===== config.mk =====
export PLATFORM = ihp-sg13g2
export DESIGN_NAME = xbar_rr_sched
export DESIGN_NICKNAME = d
export VERILOG_FILES = /design/src/rtl/xbar_rr_sched.sv
export SDC_FILE = /design/constraint.sdc
export NUM_CORES = 1
export LEC_CHECK = 0
export BUFFER_PORTS_ARGS = -buffer_cell sg13g2_buf_2
export CAP_MARGIN = 5
export CORE_AREA = 20 20 132 135
export CTS_BUF_LIST = sg13g2_buf_4
export DETAILED_ROUTE_END_ITERATION = 8
export DIE_AREA = 0 0 152 155
export GPL_TIMING_DRIVEN = 0
export HOLD_SLACK_MARGIN = 0.02
export PLACE_DENSITY = 0.5
export SLEW_MARGIN = 15
export SYNTH_ARGS = -nofsm -noshare
export SYNTH_HDL_FRONTEND = slang
export SYNTH_SLANG_ARGS = --single-unit

===== constraint.sdc =====
create_clock -name clk_i -period 2.2 [get_ports clk_i]
set_input_delay 0.22 -clock clk_i [delete_from_list [all_inputs] [get_ports clk_i]]
set_output_delay 0.22 -clock clk_i [all_outputs]
set_load 0.05 [all_outputs]

===== src/rtl/xbar_rr_sched.sv =====
// Round-robin transmit scheduler: four requesters share one crossbar write bus, gated by per-destination credits.
// Optional per-requester grant counters are enabled with `define XBAR_SCHED_STATS_EN.
module xbar_rr_sched #(
    parameter int AW_DEV = 2,
    parameter int DW     = 4,
    parameter int DEPTH  = 2,
    parameter int N_DEV  = 1 << AW_DEV
) (
    input  logic                       clk_i,
    input  logic                       rst_i,
    input  logic [3:0]                 validtx_i,
    input  logic [4*AW_DEV-1:0]        adr_i,
    input  logic [4*DW-1:0]            dat_i,
    output logic [3:0]                 acktx_o,
    output logic [N_DEV-1:0]           int_wen_o,
    output logic [DW-1:0]              int_dat_o,
    input  logic [N_DEV-1:0]           credit_ret_i,
    output logic [N_DEV*(DEPTH+1)-1:0] credit_o,
    output logic                       err_o
`ifdef XBAR_SCHED_STATS_EN
    ,
    input  logic                       stats_clr_i,
    output logic [4*8-1:0]             grant_cnt_o
`endif
);

    localparam int CW = DEPTH + 1;
    localparam logic [CW-1:0] CRED_MAX = CW'(1 << DEPTH);

    logic [3:0]                ack_q, ack_d;
    logic [N_DEV-1:0]          wen_q, wen_d;
    logic [DW-1:0]             dat_q, dat_d;
    logic [1:0]                ptr_q, ptr_d;
    logic                      err_q, err_d;

    logic [N_DEV-1:0][CW-1:0]  cred_all;
    logic [N_DEV-1:0]          ovf;
    logic [3:0]                elig;
    logic                      win_vld;
    logic [1:0]                win_idx;
    logic [1:0]                scan_idx;
    logic [AW_DEV-1:0]         win_adr;

    // The ack mask keeps a requester from being granted twice while it reacts to its ack.
    generate
        for (genvar gi = 0; gi < 4; gi++) begin : gen_elig
            assign elig[gi] = validtx_i[gi] && !ack_q[gi]
                              && (cred_all[adr_i[gi*AW_DEV +: AW_DEV]] != '0);
        end
    endgenerate

    // Scan farthest-first so the entry nearest the pointer is the last to overwrite.
    always_comb begin
        win_vld  = 1'b0;
        win_idx  = '0;
        scan_idx = '0;
        for (int i = 3; i >= 0; i--) begin
            scan_idx = ptr_q + 2'(i);
            if (elig[scan_idx]) begin
                win_vld = 1'b1;
                win_idx = scan_idx;
            end
        end
    end

    assign win_adr = adr_i[win_idx*AW_DEV +: AW_DEV];

    always_comb begin
        ack_d = '0;
        wen_d = '0;
        dat_d = dat_q;
        ptr_d = ptr_q;
        err_d = err_q | (|ovf);
        if (win_vld) begin
            ack_d = 4'(1) << win_idx;
            wen_d = N_DEV'(1) << win_adr;
            dat_d = dat_i[win_idx*DW +: DW];
            ptr_d = win_idx + 2'd1;
        end
    end

    always_ff @(posedge clk_i or negedge rst_i) begin
        if (!rst_i) begin
            ack_q <= '0;
            wen_q <= '0;
            dat_q <= '0;
            ptr_q <= '0;
            err_q <= 1'b0;
        end else begin
            ack_q <= ack_d;
            wen_q <= wen_d;
            dat_q <= dat_d;
            ptr_q <= ptr_d;
            err_q <= err_d;
        end
    end

    // A return and an issue to the same destination cancel; a return at full credit saturates and flags.
    generate
        for (genvar gi = 0; gi < N_DEV; gi++) begin : gen_cred
            logic [CW-1:0] cred_q, cred_d;

            assign ovf[gi] = credit_ret_i[gi] && !wen_d[gi] && (cred_q == CRED_MAX);

            always_comb begin
                cred_d = cred_q;
                case ({credit_ret_i[gi], wen_d[gi]})
                    2'b10:   if (cred_q != CRED_MAX) cred_d = cred_q + 1'b1;
                    2'b01:   cred_d = cred_q - 1'b1;
                    default: cred_d = cred_q;
                endcase
            end

            always_ff @(posedge clk_i or negedge rst_i) begin
                if (!rst_i) cred_q <= CRED_MAX;
                else        cred_q <= cred_d;
            end

            assign cred_all[gi]          = cred_q;
            assign credit_o[gi*CW +: CW] = cred_q;
        end
    endgenerate

`ifdef XBAR_SCHED_STATS_EN
    generate
        for (genvar gi = 0; gi < 4; gi++) begin : gen_stats
            logic [7:0] cnt_q, cnt_d;

            always_comb begin
                cnt_d = cnt_q;
                if (stats_clr_i)                      cnt_d = '0;
                else if (ack_d[gi] && cnt_q != 8'hFF) cnt_d = cnt_q + 8'd1;
            end

            always_ff @(posedge clk_i or negedge rst_i) begin
                if (!rst_i) cnt_q <= '0;
                else        cnt_q <= cnt_d;
            end

            assign grant_cnt_o[gi*8 +: 8] = cnt_q;
        end
    endgenerate
`endif

    assign acktx_o   = ack_q;
    assign int_wen_o = wen_q;
    assign int_dat_o = dat_q;
    assign err_o     = err_q;

endmodule


### Yosys cells after proc, flatten, opt, wreduce, memory -nomap -nowiden

Index checks and enable logic that the tools add are counted.

| storage, ports and cells | value |
|---|---|
| RAM bits | 0 |
| ROM bits | 0 |
| memories | 0 |
| latch bits | 0 |
| register bits | 27 |
| input bits | 34 |
| word-level logic and storage cells | 125 |
| output and inout port bits | 25 |

| operators by class | value |
|---|---|
| order comparisons | 8 |
| multipliers | 0 |
| equal/unequal tests | 20 |
| mux-type cells | 34 |
| add/sub/neg operators | 12 |
| bitwise logic cells | 1 |
| shift-type cells | 4 |
| reductions and logical operators | 37 |
| div/mod/pow operators | 0 |

Operator list:

| operator | number |
|---|---|
| 3-bit binary-select mux with 2-bit select | 4 |
| 2-bit by 3-bit less-than comparator with 1-bit output (second input constant) | 8 |
| 3-bit two-way mux | 8 |
| 3-bit case mux with 2 select lines | 4 |
| 1-bit logical AND | 16 |
| 16-bit by 5-bit variable part select with 4-bit output | 1 |
| 3-bit by 1-bit adder with 3-bit output (second input constant) | 4 |
| 3-bit equality test (second input constant) | 4 |
| 3-bit != test (second input constant) | 4 |
| 3-bit nonzero test | 4 |
| 3-bit by 1-bit subtractor with 3-bit output (second input constant) | 4 |
| 1-bit binary-select mux with 2-bit select | 4 |
| 2-bit by 1-bit equality test with 1-bit output (second input constant) | 4 |
| 2-bit equality test (second input constant) | 4 |
| 1-bit zero test | 8 |
| 1-bit two-way mux | 8 |
| 2-bit two-way mux | 4 |
| 4-bit two-way mux | 2 |
| 2-bit != test (second input constant) | 4 |
| 2-bit AND reduction | 4 |
| 2-bit nonzero test | 4 |
| 8-bit by 4-bit variable part select with 2-bit output | 1 |
| 1-bit by 2-bit << shifter with 4-bit output (first input constant) | 2 |
| 2-bit by 1-bit adder with 2-bit output (second input constant) | 2 |
| other kinds (3) | 4 |

### Longest topological paths before layout

Gate-level depths: netlist of run 1.

| logic depth | value |
|---|---|
| depth after elaboration | 18 |
| depth in mapped cells | 13 |
| mapped depth without buffers | 10 |

### Worst setup path after synthesis of run 1

Ideal clock, no wire load.

| path | value |
|---|---|
| path kind | register to register |
| start | register gen_cred[3].cred_q[0] |
| end | register gen_cred[0].cred_q[1] |
| setup time | 0.132 ns |
| data arrival time | 1.871 ns |
| buffers on the path | 2 |
| path slack | 0.197 ns |
| cell stages (with the launch flop) | 13 |
| clock period less this slack | 2.003 ns |
| required time | 2.068 ns |
| path through | dfrbpq_1 -> nor2_2 -> a221oi_1 -> a21o_1 -> buf_4 -> and2_2 -> nor4_2 -> a221oi_1 -> buf_4 -> nand4_1 -> inv_2 -> mux2_1 -> xnor2_1 |

| between the ends | value |
|---|---|
| longest elaborated chain between the ends | 16 |
| elaborated cells on any way between the ends | 41 |
| classes of those cells | eq/ne: 3; shift: 2; mux: 26; reduce/logical: 10 |

RTL lines:

| element | line | RTL |
|---|---|---|
| from (decl) | 101 | `logic [CW-1:0] cred_q, cred_d;` |
| from (signal assigned) | 116 | `else cred_q <= cred_d;` |
| 3-bit binary-select mux with 2-bit select | 48 | `&& (cred_all[adr_i[gi*AW_DEV +: AW_DEV]] != '0);` |
| 3-bit two-way mux (implied by the code) | 48 |  |
| 3-bit nonzero test | 48 |  |
| 1-bit logical AND | 48 |  |
| 1-bit binary-select mux with 2-bit select | 59 | `if (elig[scan_idx]) begin` |
| 1-bit two-way mux (implied by the code) | 59 |  |
| 2-bit two-way mux (4 in a row) | 59 |  |
| 8-bit by 4-bit variable part select with 2-bit output | 66 | `assign win_adr = adr_i[win_idx*AW_DEV +: AW_DEV];` |
| 1-bit by 2-bit << shifter with 4-bit output | 76 | `wen_d = N_DEV'(1) << win_adr;` |
| 4-bit two-way mux * | 74 | `if (win_vld) begin` |
| named net wen_d[0] | 31 | `logic [N_DEV-1:0] wen_q, wen_d;` |
| 2-bit equality test or 2-bit by 1-bit equality test with 1-bit output (tied branches) | 107 | `case ({credit_ret_i[gi], wen_d[gi]})` |
| 2-bit != test (no line) or 2-bit nonzero test (tied branches) | - |  |
| 2-bit AND reduction (no line) | - |  |
| to (signal assigned) | 116 |  |
| to (decl) | 101 |  |

Mark *: on every way through the listed nets, which the timed path passes. The rest lies on a longest branch. The select of a mux whose other input is x is not followed.
A chain may end at the register's enable or synchronous reset.

### Final worst setup path of run 1

| path | value |
|---|---|
| start | register gen_cred[1].cred_q[0] |
| end | register err_q, in the netlist err_o |

| between the ends | value |
|---|---|
| longest elaborated chain between the ends | 18 |
| elaborated cells on any way between the ends | 50 |
| classes of those cells | eq/ne: 1; shift: 2; mux: 25; bitwise: 1; reduce/logical: 21 |

RTL lines:

| element | line | RTL |
|---|---|---|
| from (decl) | 101 |  |
| from (signal assigned) | 116 |  |
| 3-bit binary-select mux with 2-bit select | 48 |  |
| 3-bit two-way mux (implied by the code) | 48 |  |
| 3-bit nonzero test | 48 |  |
| 1-bit logical AND | 48 |  |
| 1-bit binary-select mux with 2-bit select | 59 |  |
| 1-bit two-way mux (implied by the code) | 59 |  |
| 2-bit two-way mux (4 in a row) | 59 |  |
| 8-bit by 4-bit variable part select with 2-bit output | 66 |  |
| 1-bit by 2-bit << shifter with 4-bit output | 76 |  |
| 4-bit two-way mux * | 74 |  |
| named net wen_d[3] | 31 |  |
| 1-bit zero test * | 103 | `assign ovf[gi] = credit_ret_i[gi] && !wen_d[gi] && (cred_q == CRED_MAX);` |
| 1-bit logical AND * (2 in a row) | 103 |  |
| 4-bit OR reduction * | 73 | `err_d = err_q \| (\|ovf);` |
| 1-bit OR * | 73 |  |
| named net err_d | 34 | `logic err_q, err_d;` |
| to (signal assigned) | 94 | `err_q <= err_d;` |
| to (decl) | 34 |  |

Marks and branches as above.

==> qor.csv, run 1 <==
metric,value,unit
status,finished clean,
postSynthNetCount,296,
clock_path_buffers,2,
total_power,3420,uW
grt_pass1_vias,2308,
drt-metal2-wl,4.94,mm
ios,59,
min_path_cells,3,
clkTransAtPathRegs,0.06,ns
fin_nets,399,
holdPathEnd,gen_cred[1].cred_q[0],
io_buffers,58,
drtIter0Drc,112,
synth.avg_cell_area,14.0,sq um
worstPathArrival,2.16,ns
dp.cells,332,
synth_top_area_cell,dfrbpq_1,
path_max_fanout,8,
clock-root-buffer,buf_4,
wl_per_cell,26.4,um
cp.required,2.29,ns
via_count,2208,
cts_tree,done,
cellPowerDensity,719,nW/um^2
rsz0062_at_grt,no,
critPathKind,reg2reg,
slew_viol_final,0,
via_per_inst,6.07,
maxCapViolations,0,
dr_wl_metal4,203,um
layout_setup_ws,0.129,ns
crit_path_start_kind,flop,
synth_top_area_share,36.0,%
instances_no_fill,364,
ys_ff_latch,27,
ys_seq_area_share,36.0,%
ys_warn_count,1,
die_w,152,um
fin_crit,2.07,ns
syn_inst,262,
start_util,30.0,%
syn-cell-area,3670,sq um
area_growth,29.6,%
postRouteAntennaNets,0,
first_pass_iters,4,
synthDistinctLibCells,33,
yosys-top-cells-count,"dfrbpq_1, nand2_1, a21oi_1, and2_1",
fmax,483,MHz
numCtsBuffers,5,
wirelength,9.60,mm
grt_max_degree,9,
holdWs,0.280,ns
ys.flop_type,dfrbpq_1,
antenna_found_initial,0,
hold_violations,0,
taps,0,
synth_area_leaders,"dfrbpq_1, a21oi_1, and2_1, a22oi_1, nand2_1",
clock_latency,0.20,ns
n_antenna_cell,0,
grt_pass1_wl,14.7,mm
grt_use_total,5.52,%
yosysMostFrequentCell,dfrbpq_1,
h-tree-depth,2,
max_slew_margin,81.8,%
dp_hpwl,7.51,mm
seq_area,1330,sq um
cts.sinks,27,
place.gp.congestion,0.564,
multi_input_area,2190,sq um
place_ws,-0.509,ns
fanout_violations,0,
n_fill_cell,837,
r2r-end,err_o,
end_kind,flop,
route.metal3.wl,4.46,mm
peakVddDrop,7.27,mV
leakage,0.487,uW
fin_crit_sh,94.1,%
worst_pin_slew,0.456,ns
die_area,23600,sq um
drive_gt1_share,29.1,%
hold_class,in2reg,
r2r_cells,16,
drt_drc_violations_left,0,
rrSetupSlack,0.13,ns
core,12300,sq um
die_y,155,um
rr_startpoint,gen_cred[1].cred_q[0],
finalSetupViolCount,0,
hp-start,credit_ret_i[1],
std_cell_rows,29,
skew,0.00894,ns
grt.overflow.total,0,
[worst max-delay path, cell delays in order (launching register included)]
cell and delay [ns]:
dfrbpq_2 0.20, buf_8 0.07, buf_8 0.08, nor2_2 0.08, a22oi_1 0.11, a22oi_1 0.15
buf_4 0.13, buf_1 0.09, nor4_1 0.05, or4_1 0.19, buf_2 0.10, buf_8 0.09
a22oi_1 0.15, a22oi_1 0.09, buf_2 0.12, a221oi_1 0.15, a21o_1 0.11
[cells by family after synthesis]
kind of cell	Yosys count	share of synthesized area [%]
AO/OA/AOI/OAI	68	19.5
XOR/XNOR	5	1.98
buffers and inverters	27	5.73
flip-flops	27	36.0
multiplexers	9	4.45
AND/OR/NAND/NOR	126	32.3
[routing by layer]
layer | global-route usage (%) | share of wire (%)
Metal3 | 9.21 | 46
Metal2 | 13.3 | 51
Metal4 | 0 | 2.1
Metal5 | 0 | 0
[what timing repair did]
action | in CTS | in global routing
hold buffers | 0 | 0
gates cloned | 0 | 0
setup endpoints to repair | 17 | 15
pin swaps | 11 | 16
gates resized for setup | 14 | 23
endpoints found under the hold margin | 0 | 0
setup buffers | 14 | 14
[final cells by class]
cell class | instances | area share (%)
Clock buffer | 5 | 1.52
Buffer | 8 | 2.48
Inverter | 18 | 2.13
Clock inverter | 1 | 0.114
Multi-Input combinational cell | 208 | 46.0
Sequential cell | 27 | 28.0
Timing Repair Buffer | 97 | 19.8
[through the flow]
stage | cell area [sq um] | utilization (%) | TNS (ns)
after floorplan | 3670 | - | 0
after global placement | 4200 | 34.2 | -0.00837
after detailed placement | 4290 | 35.0 | -5.42
after CTS | 4520 | 36.8 | 0
after global routing | 4760 | 38.8 | 0
final | 4760 | 38.8 | 0
[power by group]
group | switching [uW] | total, uW | internal, uW
logic | 1130 | 2030 | 901
registers | 174 | 1190 | 1010
clock network | 114 | 200 | 85.8
[cells in the final DEF (no fill, tap or decap), drive strengths merged]
cell / count
nand3b: 7
nand3: 8
inv: 19
buf: 110
nor3: 9
xnor2: 5
a22oi: 16
a221oi: 8
or2: 3
and2: 22
or4: 1
a21o: 6
o21ai: 15
nor2: 19
and4: 2
a21oi: 23
dfrbpq: 27
and3: 7
nor2b: 7
nand4: 4
nand2b: 4
mux2: 9
nor4: 9
nand2: 24
[registers in the layout, summed over array words and instances (netlist names)]
signal           cells
acktx_o              4
err_o                1
gen_cred.cred_q     12
int_dat_o            4
int_wen_o            4
ptr_q                2
[worst max path at each step]
stage / from / endpoint / cells past startpoint
after floorplan: gen_cred[3].cred_q[0] / gen_cred[0].cred_q[1] / 12
final: gen_cred[1].cred_q[0] / err_o / 16
after CTS: gen_cred[1].cred_q[0] / gen_cred[1].cred_q[2] / 17
after global routing: gen_cred[1].cred_q[0] / err_o / 16
after global placement: adr_i[4] / gen_cred[0].cred_q[1] / 13
after detailed placement: gen_cred[1].cred_q[0] / gen_cred[1].cred_q[1] / 17
(Power assumes the default switching activity.)
==> run 2: changes to the inputs <==
--- a/config.mk
+++ b/config.mk
@@ -14,6 +14,7 @@
 export GPL_TIMING_DRIVEN = 0
 export HOLD_SLACK_MARGIN = 0.02
 export PLACE_DENSITY = 0.5
+export SKIP_CTS_REPAIR_TIMING = 1
 export SLEW_MARGIN = 15
 export SYNTH_ARGS = -nofsm -noshare
 export SYNTH_HDL_FRONTEND = slang
==> constraint.sdc (replaced) <==
create_clock -name clk_i -period 2.2 [get_ports clk_i]
set_input_delay 0.22 -clock clk_i [delete_from_list [all_inputs] [get_ports clk_i]]
set_output_delay 0.22 -clock clk_i [all_outputs]
set_load 0.1 [all_outputs]
==> run 2 against run 1 <==
- clock-buffer cell count unchanged
- core utilization fell by 0.16 points
- sequential power hardly changed
- combinational power rose by 16%
- non-clock buffer count rose by 3
- first-iteration DRC count up 3.6%
- power up 9.3%
- critical endpoint is now gen_cred[0].cred_q[1]
- largest cell class unchanged
==> qor.csv, run 2 (synthesis results as in run 1) <==
metric,value,unit,change
status,finished clean,,
crit_top_cell,a22oi_1,,
grt_pass1_wl,14.4,mm,-2.3%
grt_pass1_vias,2237,,-3.1%
fin_setup_tns,0,ns,unchanged
layout_common_cells,"buf_2, buf_1, nand2_1",,
crit_path_start_kind,flop,,
end_kind,flop,,
worstPathArrival,2.15,ns,about the same
cts.sinks,27,,unchanged
h-tree-depth,2,,unchanged
numCtsBuffers,5,,unchanged
largest_reg_flops,12,,unchanged
slew_viol_final,0,,unchanged
drt-metal2-wl,5.02,mm,+1.5%
total_power,3740,uW,+9.3%
area_growth,29.1,%,
p_int,1950,uW,-2.4%
route.metal3.wl,4.47,mm,+0.20%
worst_pin_slew,0.492,ns,+0.0355 ns
hold_class,in2reg,,
die_w,152,um,unchanged
dr_wl_metal4,172,um,-15%
cellPowerDensity,789,nW/um^2,+9.8%
critPathKind,reg2reg,,
p_switching,1780,uW,+26%
place.gp.congestion,0.564,,unchanged
skew,0.00929,ns,+0.000350 ns
start_util,30.0,%,unchanged
fanout_violations,0,,unchanged
max_slew_margin,80.4,%,-1.4 points
drt_drc_violations_left,0,,unchanged
wirelength,9.66,mm,+0.57%
top_register,gen_cred.cred_q,,
crit_chain,nor2b_1 > a22oi_1 > a22oi_1 > buf_4 > buf_16 > nor4_2 > or4_1 > buf_8 > nand2_2 > buf_2 > nand4_1 > inv_2 > mux2_1 > xnor2_1,,
clkTransAtPathRegs,0.05,ns,about the same
wl_per_cell,26.3,um,-0.25%
seq_power_share,31.8,%,-2.9 points
io_buffers,58,,unchanged
p_clk_share,5.3,%,-0.6 points
n_antenna_cell,0,,unchanged
fin_crit,2.07,ns,+0.000585 ns
path_max_fanout,8,,unchanged
antenna_found_initial,0,,unchanged
holdWs,0.285,ns,+0.00494 ns
hold_violations,0,,unchanged
cpPeakStageDelay,0.27,ns,+0.07 ns
fin_crit_sh,94.2,%,about the same
leakage,0.487,uW,about the same
n_fill_cell,835,,-0.24%
maxCapViolations,0,,unchanged
fin_nets,402,,+0.75%
final_common_cell,buf_2,,
clock-root-buffer,buf_4,,
grt_use_total,5.42,%,-0.097 points
power_frac_comb,62.9,%,+3.5 points
via_count,2238,,+1.4%
cp_slowest_cell,or4_1,,
dp_hpwl,7.51,mm,unchanged
die_y,155,um,unchanged
die_area,23600,sq um,unchanged
cp.required,2.28,ns,about the same
postRouteAntennaNets,0,,unchanged
via_per_inst,6.10,,+0.53%
cts_tree,done,,
drtIter0Drc,116,,+3.6%
taps,0,,unchanged
seq_area,1330,sq um,+0.14%
first_pass_iters,4,,unchanged
clock_path_buffers,2,,unchanged
clock_latency,0.20,ns,about the same
grt_max_degree,9,,unchanged
switching_share,47.7,%,+6.2 points
ios,59,,unchanged
finalSetupViolCount,0,,unchanged
std_cell_rows,29,,unchanged
peakVddDrop,6.21,mV,-15%
multi_input_area,2180,sq um,-0.58%
grt.overflow.total,0,,unchanged
core,12300,sq um,unchanged
utilization,38.7,%,-0.16 points
fmax,483,MHz,about the same
drive_gt1_share,27.5,%,-1.6 points
-- run 2: cell type report --
class | count | area share [%]
Multi-Input combinational cell | 208 | 45.9
Sequential cell | 27 | 28.1
Timing Repair Buffer | 101 | 20.6
Inverter | 18 | 2.14
Buffer | 7 | 1.61
Clock buffer | 5 | 1.53
Clock inverter | 1 | 0.115
-- run 2: worst paths after layout --
| check | startpoint | end | slack [ns] | cells after the start |
|---|---|---|---|---|
| min reg2reg | gen_cred[0].cred_q[1] | gen_cred[0].cred_q[1] | 0.32 | 1 |
| max | gen_cred[0].cred_q[2] | gen_cred[0].cred_q[1] | 0.13 | 14 |
| max in group asynchronous | rst_i | acktx_o[1] | 1.48 | 3 |
| max reg2reg | gen_cred[0].cred_q[2] | gen_cred[0].cred_q[1] | 0.13 | 14 |
| min in group asynchronous | rst_i | int_dat_o[3] | 0.38 | 2 |
| min | credit_ret_i[1] | gen_cred[1].cred_q[0] | 0.29 | 3 |
-- run 2: worst max-delay path: cells and delay by family (launching register included) --
kind	cells	cell delay, ns
AO/OA/AOI/OAI	2	0.26
AND/OR/NAND/NOR	5	0.65
XOR/XNOR	1	0.08
buffers and inverters	5	0.52
multiplexers	1	0.17
flip-flops	1	0.26
-- run 2: stage by stage --
stage / setup slack [ns] / std cells / cell area (sq um)
global route: -0.0109 / 367 / 4740
floorplan: 0.0125 / 262 / 3670
finish: 0.128 / 367 / 4740
CTS: -0.533 / 338 / 4360
detailed placement: -0.509 / 332 / 4290
global placement: -0.00837 / 320 / 4200
-- run 2: routing by layer --
metal / share of wire, % / GRT usage, % / vias to the layer above
Metal3: 46 / 9.16 / 45
Metal2: 52 / 13.0 / 1017
Metal5: 0 / 0 / -
Metal1: - / - / 1176
Metal4: 1.8 / 0 / 0
-- run 2: power groups by stage --
stage                     clock network [uW]  logic (uW)  registers [uW]
after floorplan                            0        1050            1740
after global placement                     0        2040            1200
after detailed placement                   0        2110            1190
after CTS                                211        2120            1180
after global routing                     234        2510            1220
final                                    199        2350            1190
==> run 3: changes to the inputs <==
--- a/config.mk
+++ b/config.mk
@@ -12,8 +12,8 @@
 export DETAILED_ROUTE_END_ITERATION = 8
 export DIE_AREA = 0 0 152 155
 export GPL_TIMING_DRIVEN = 0
-export HOLD_SLACK_MARGIN = 0.02
-export PLACE_DENSITY = 0.5
+export HOLD_SLACK_MARGIN = 0.1
+export PLACE_DENSITY_LB_ADDON = 0.15
 export SKIP_CTS_REPAIR_TIMING = 1
 export SLEW_MARGIN = 15
 export SYNTH_ARGS = -nofsm -noshare
==> run 3 against run 2 <==
- non-clock buffer count is 4 higher
- global-route usage down 0.22 points
- worst hold slack better by 0.0018 ns
- maximum frequency shrank 2.8%
- largest cell class unchanged
- sequential share of layout area is essentially flat
- setup slack worse by 0.060 ns
- clock skew up 0.0018 ns
==> qor.csv, run 3 (synthesis results as in run 1) <==
metric,value,unit,change
final_common_cell,buf_2,,
grt_use_total,5.20,%,-0.22 points
end_kind,flop,,
clock_latency,0.21,ns,about the same
status,finished clean,,
ios,59,,unchanged
h-tree-depth,2,,unchanged
fanout_violations,0,,unchanged
io_buffers,58,,unchanged
wl_per_cell,25.1,um,-4.7%
drive_gt1_share,26.1,%,-1.4 points
hold_class,in2reg,,
clkTransAtPathRegs,0.05,ns,about the same
hold_violations,0,,unchanged
cp.required,2.28,ns,about the same
drtIter0Drc,81,,-30%
first_pass_iters,4,,unchanged
layout_common_cells,"buf_2, buf_1, dfrbpq_1",,
rsz0062_at_grt,yes,,
crit_chain,buf_8 > buf_4 > nor2_2 > a22oi_1 > a22oi_1 > buf_4 > buf_8 > nor4_1 > or4_1 > buf_2 > buf_4 > nand2_2 > buf_1 > nand4_1 > buf_2 > inv_2 > mux2_1 > xnor2_1,,
skew,0.0111,ns,+0.00178 ns
via_per_inst,5.97,,-2.1%
std_cell_rows,29,,unchanged
cp_slowest_cell,dfrbpq_2,,
grt_max_degree,9,,unchanged
cpPeakStageDelay,0.20,ns,-0.07 ns
place_ws,-0.454,ns,+0.0550 ns
path_buf_inv,9,,+4
die_y,155,um,unchanged
worst_pin_slew,0.420,ns,-0.0717 ns
fin_nets,406,,+1.0%
leakage,0.489,uW,+0.41%
cts_tree,done,,
clock_path_buffers,2,,unchanged
worstPathArrival,2.21,ns,+0.06 ns
peakVddDrop,9.39,mV,+51%
crit_top_cell,buf_4,,
cts.sinks,27,,unchanged
path_max_fanout,8,,unchanged
wirelength,9.30,mm,-3.7%
via_count,2214,,-1.1%
crit_path_start_kind,flop,,
die_w,152,um,unchanged
area_growth,28.4,%,
start_util,30.0,%,unchanged
critPathKind,reg2reg,,
largest_reg_flops,12,,unchanged
max_slew_margin,83.3,%,+2.9 points
postRouteAntennaNets,0,,unchanged
drt_drc_violations_left,0,,unchanged
grt_pass1_vias,2148,,-4.0%
n_antenna_cell,0,,unchanged
numCtsBuffers,5,,unchanged
grt_pass1_wl,13.9,mm,-3.1%
layout_setup_ws,0.0683,ns,-0.0599 ns
fin_crit_sh,96.9,%,+2.7 points
place.gp.congestion,0.576,,+2.1%
fin_crit,2.13,ns,+0.0599 ns
taps,0,,unchanged
cellPowerDensity,786,nW/um^2,-0.32%
maxCapViolations,0,,unchanged
slew_viol_final,0,,unchanged
top_register,gen_cred.cred_q,,
dp_hpwl,7.23,mm,-3.6%
utilization,38.4,%,-0.22 points
grt.overflow.total,0,,unchanged
die_area,23600,sq um,unchanged
antenna_found_initial,0,,unchanged
finalSetupViolCount,0,,unchanged
core,12300,sq um,unchanged
fmax,469,MHz,-2.8%
crit_family,buffers and inverters,,
clock-root-buffer,buf_4,,
## run 3: layer usage
layer	vias to the layer above	track usage [%]	wire, um
Metal4	0	0	168
Metal1	1183	-	-
Metal3	30	8.79	4440
Metal2	1001	12.4	4690
Metal5	-	0	0
## run 3: path summary, 6_finish.rpt
| kind | slack [ns] | start | depth (start not counted) | end |
|---|---|---|---|---|
| max | 0.07 | gen_cred[1].cred_q[0] | 18 | gen_cred[0].cred_q[1] |
| min | 0.29 | credit_ret_i[1] | 3 | gen_cred[1].cred_q[0] |
| max reg2reg | 0.07 | gen_cred[1].cred_q[0] | 18 | gen_cred[0].cred_q[1] |
| min reg2reg | 0.32 | int_dat_o[3] | 1 | int_dat_o[3] |
| max in group asynchronous | 1.43 | rst_i | 3 | gen_cred[2].cred_q[2] |
| min in group asynchronous | 0.35 | rst_i | 2 | int_dat_o[3] |
## run 3: final cells by class
cell class / instances / area (sq um)
Timing Repair Buffer: 103 / 914
Buffer: 9 / 123
Inverter: 18 / 102
Multi-Input combinational cell: 208 / 2170
Fill cell: 825 / 7550
Sequential cell: 27 / 1330
Clock buffer: 5 / 72.6
Clock inverter: 1 / 5.44
## run 3: metrics by stage
step           power, uW  instance area, sq um  cells  hold WS (ns)   TNS, ns
5_1_grt             3920                  4710    371         0.290   -0.0625
2_1_floorplan       2800                  3670    262         0.307         0
6_report            3710                  4710    371         0.287         0
4_1_cts             3490                  4360    338         0.272     -5.06
3_3_place_gp        3240                  4200    320         0.307  -0.00170
3_5_place_dp        3290                  4290    332         0.314     -4.62
## run 3: tightest hold or removal path, cell delays in order
cell	delay, ns
buf_2	0.09
nand4_1	0.06
nand3b_1	0.07
## run 3: report_power, final
group,total (uW),switching (uW),internal [uW]
Combinational,2320,1490,834
Clock,199,113,85.8
Sequential,1180,173,1010
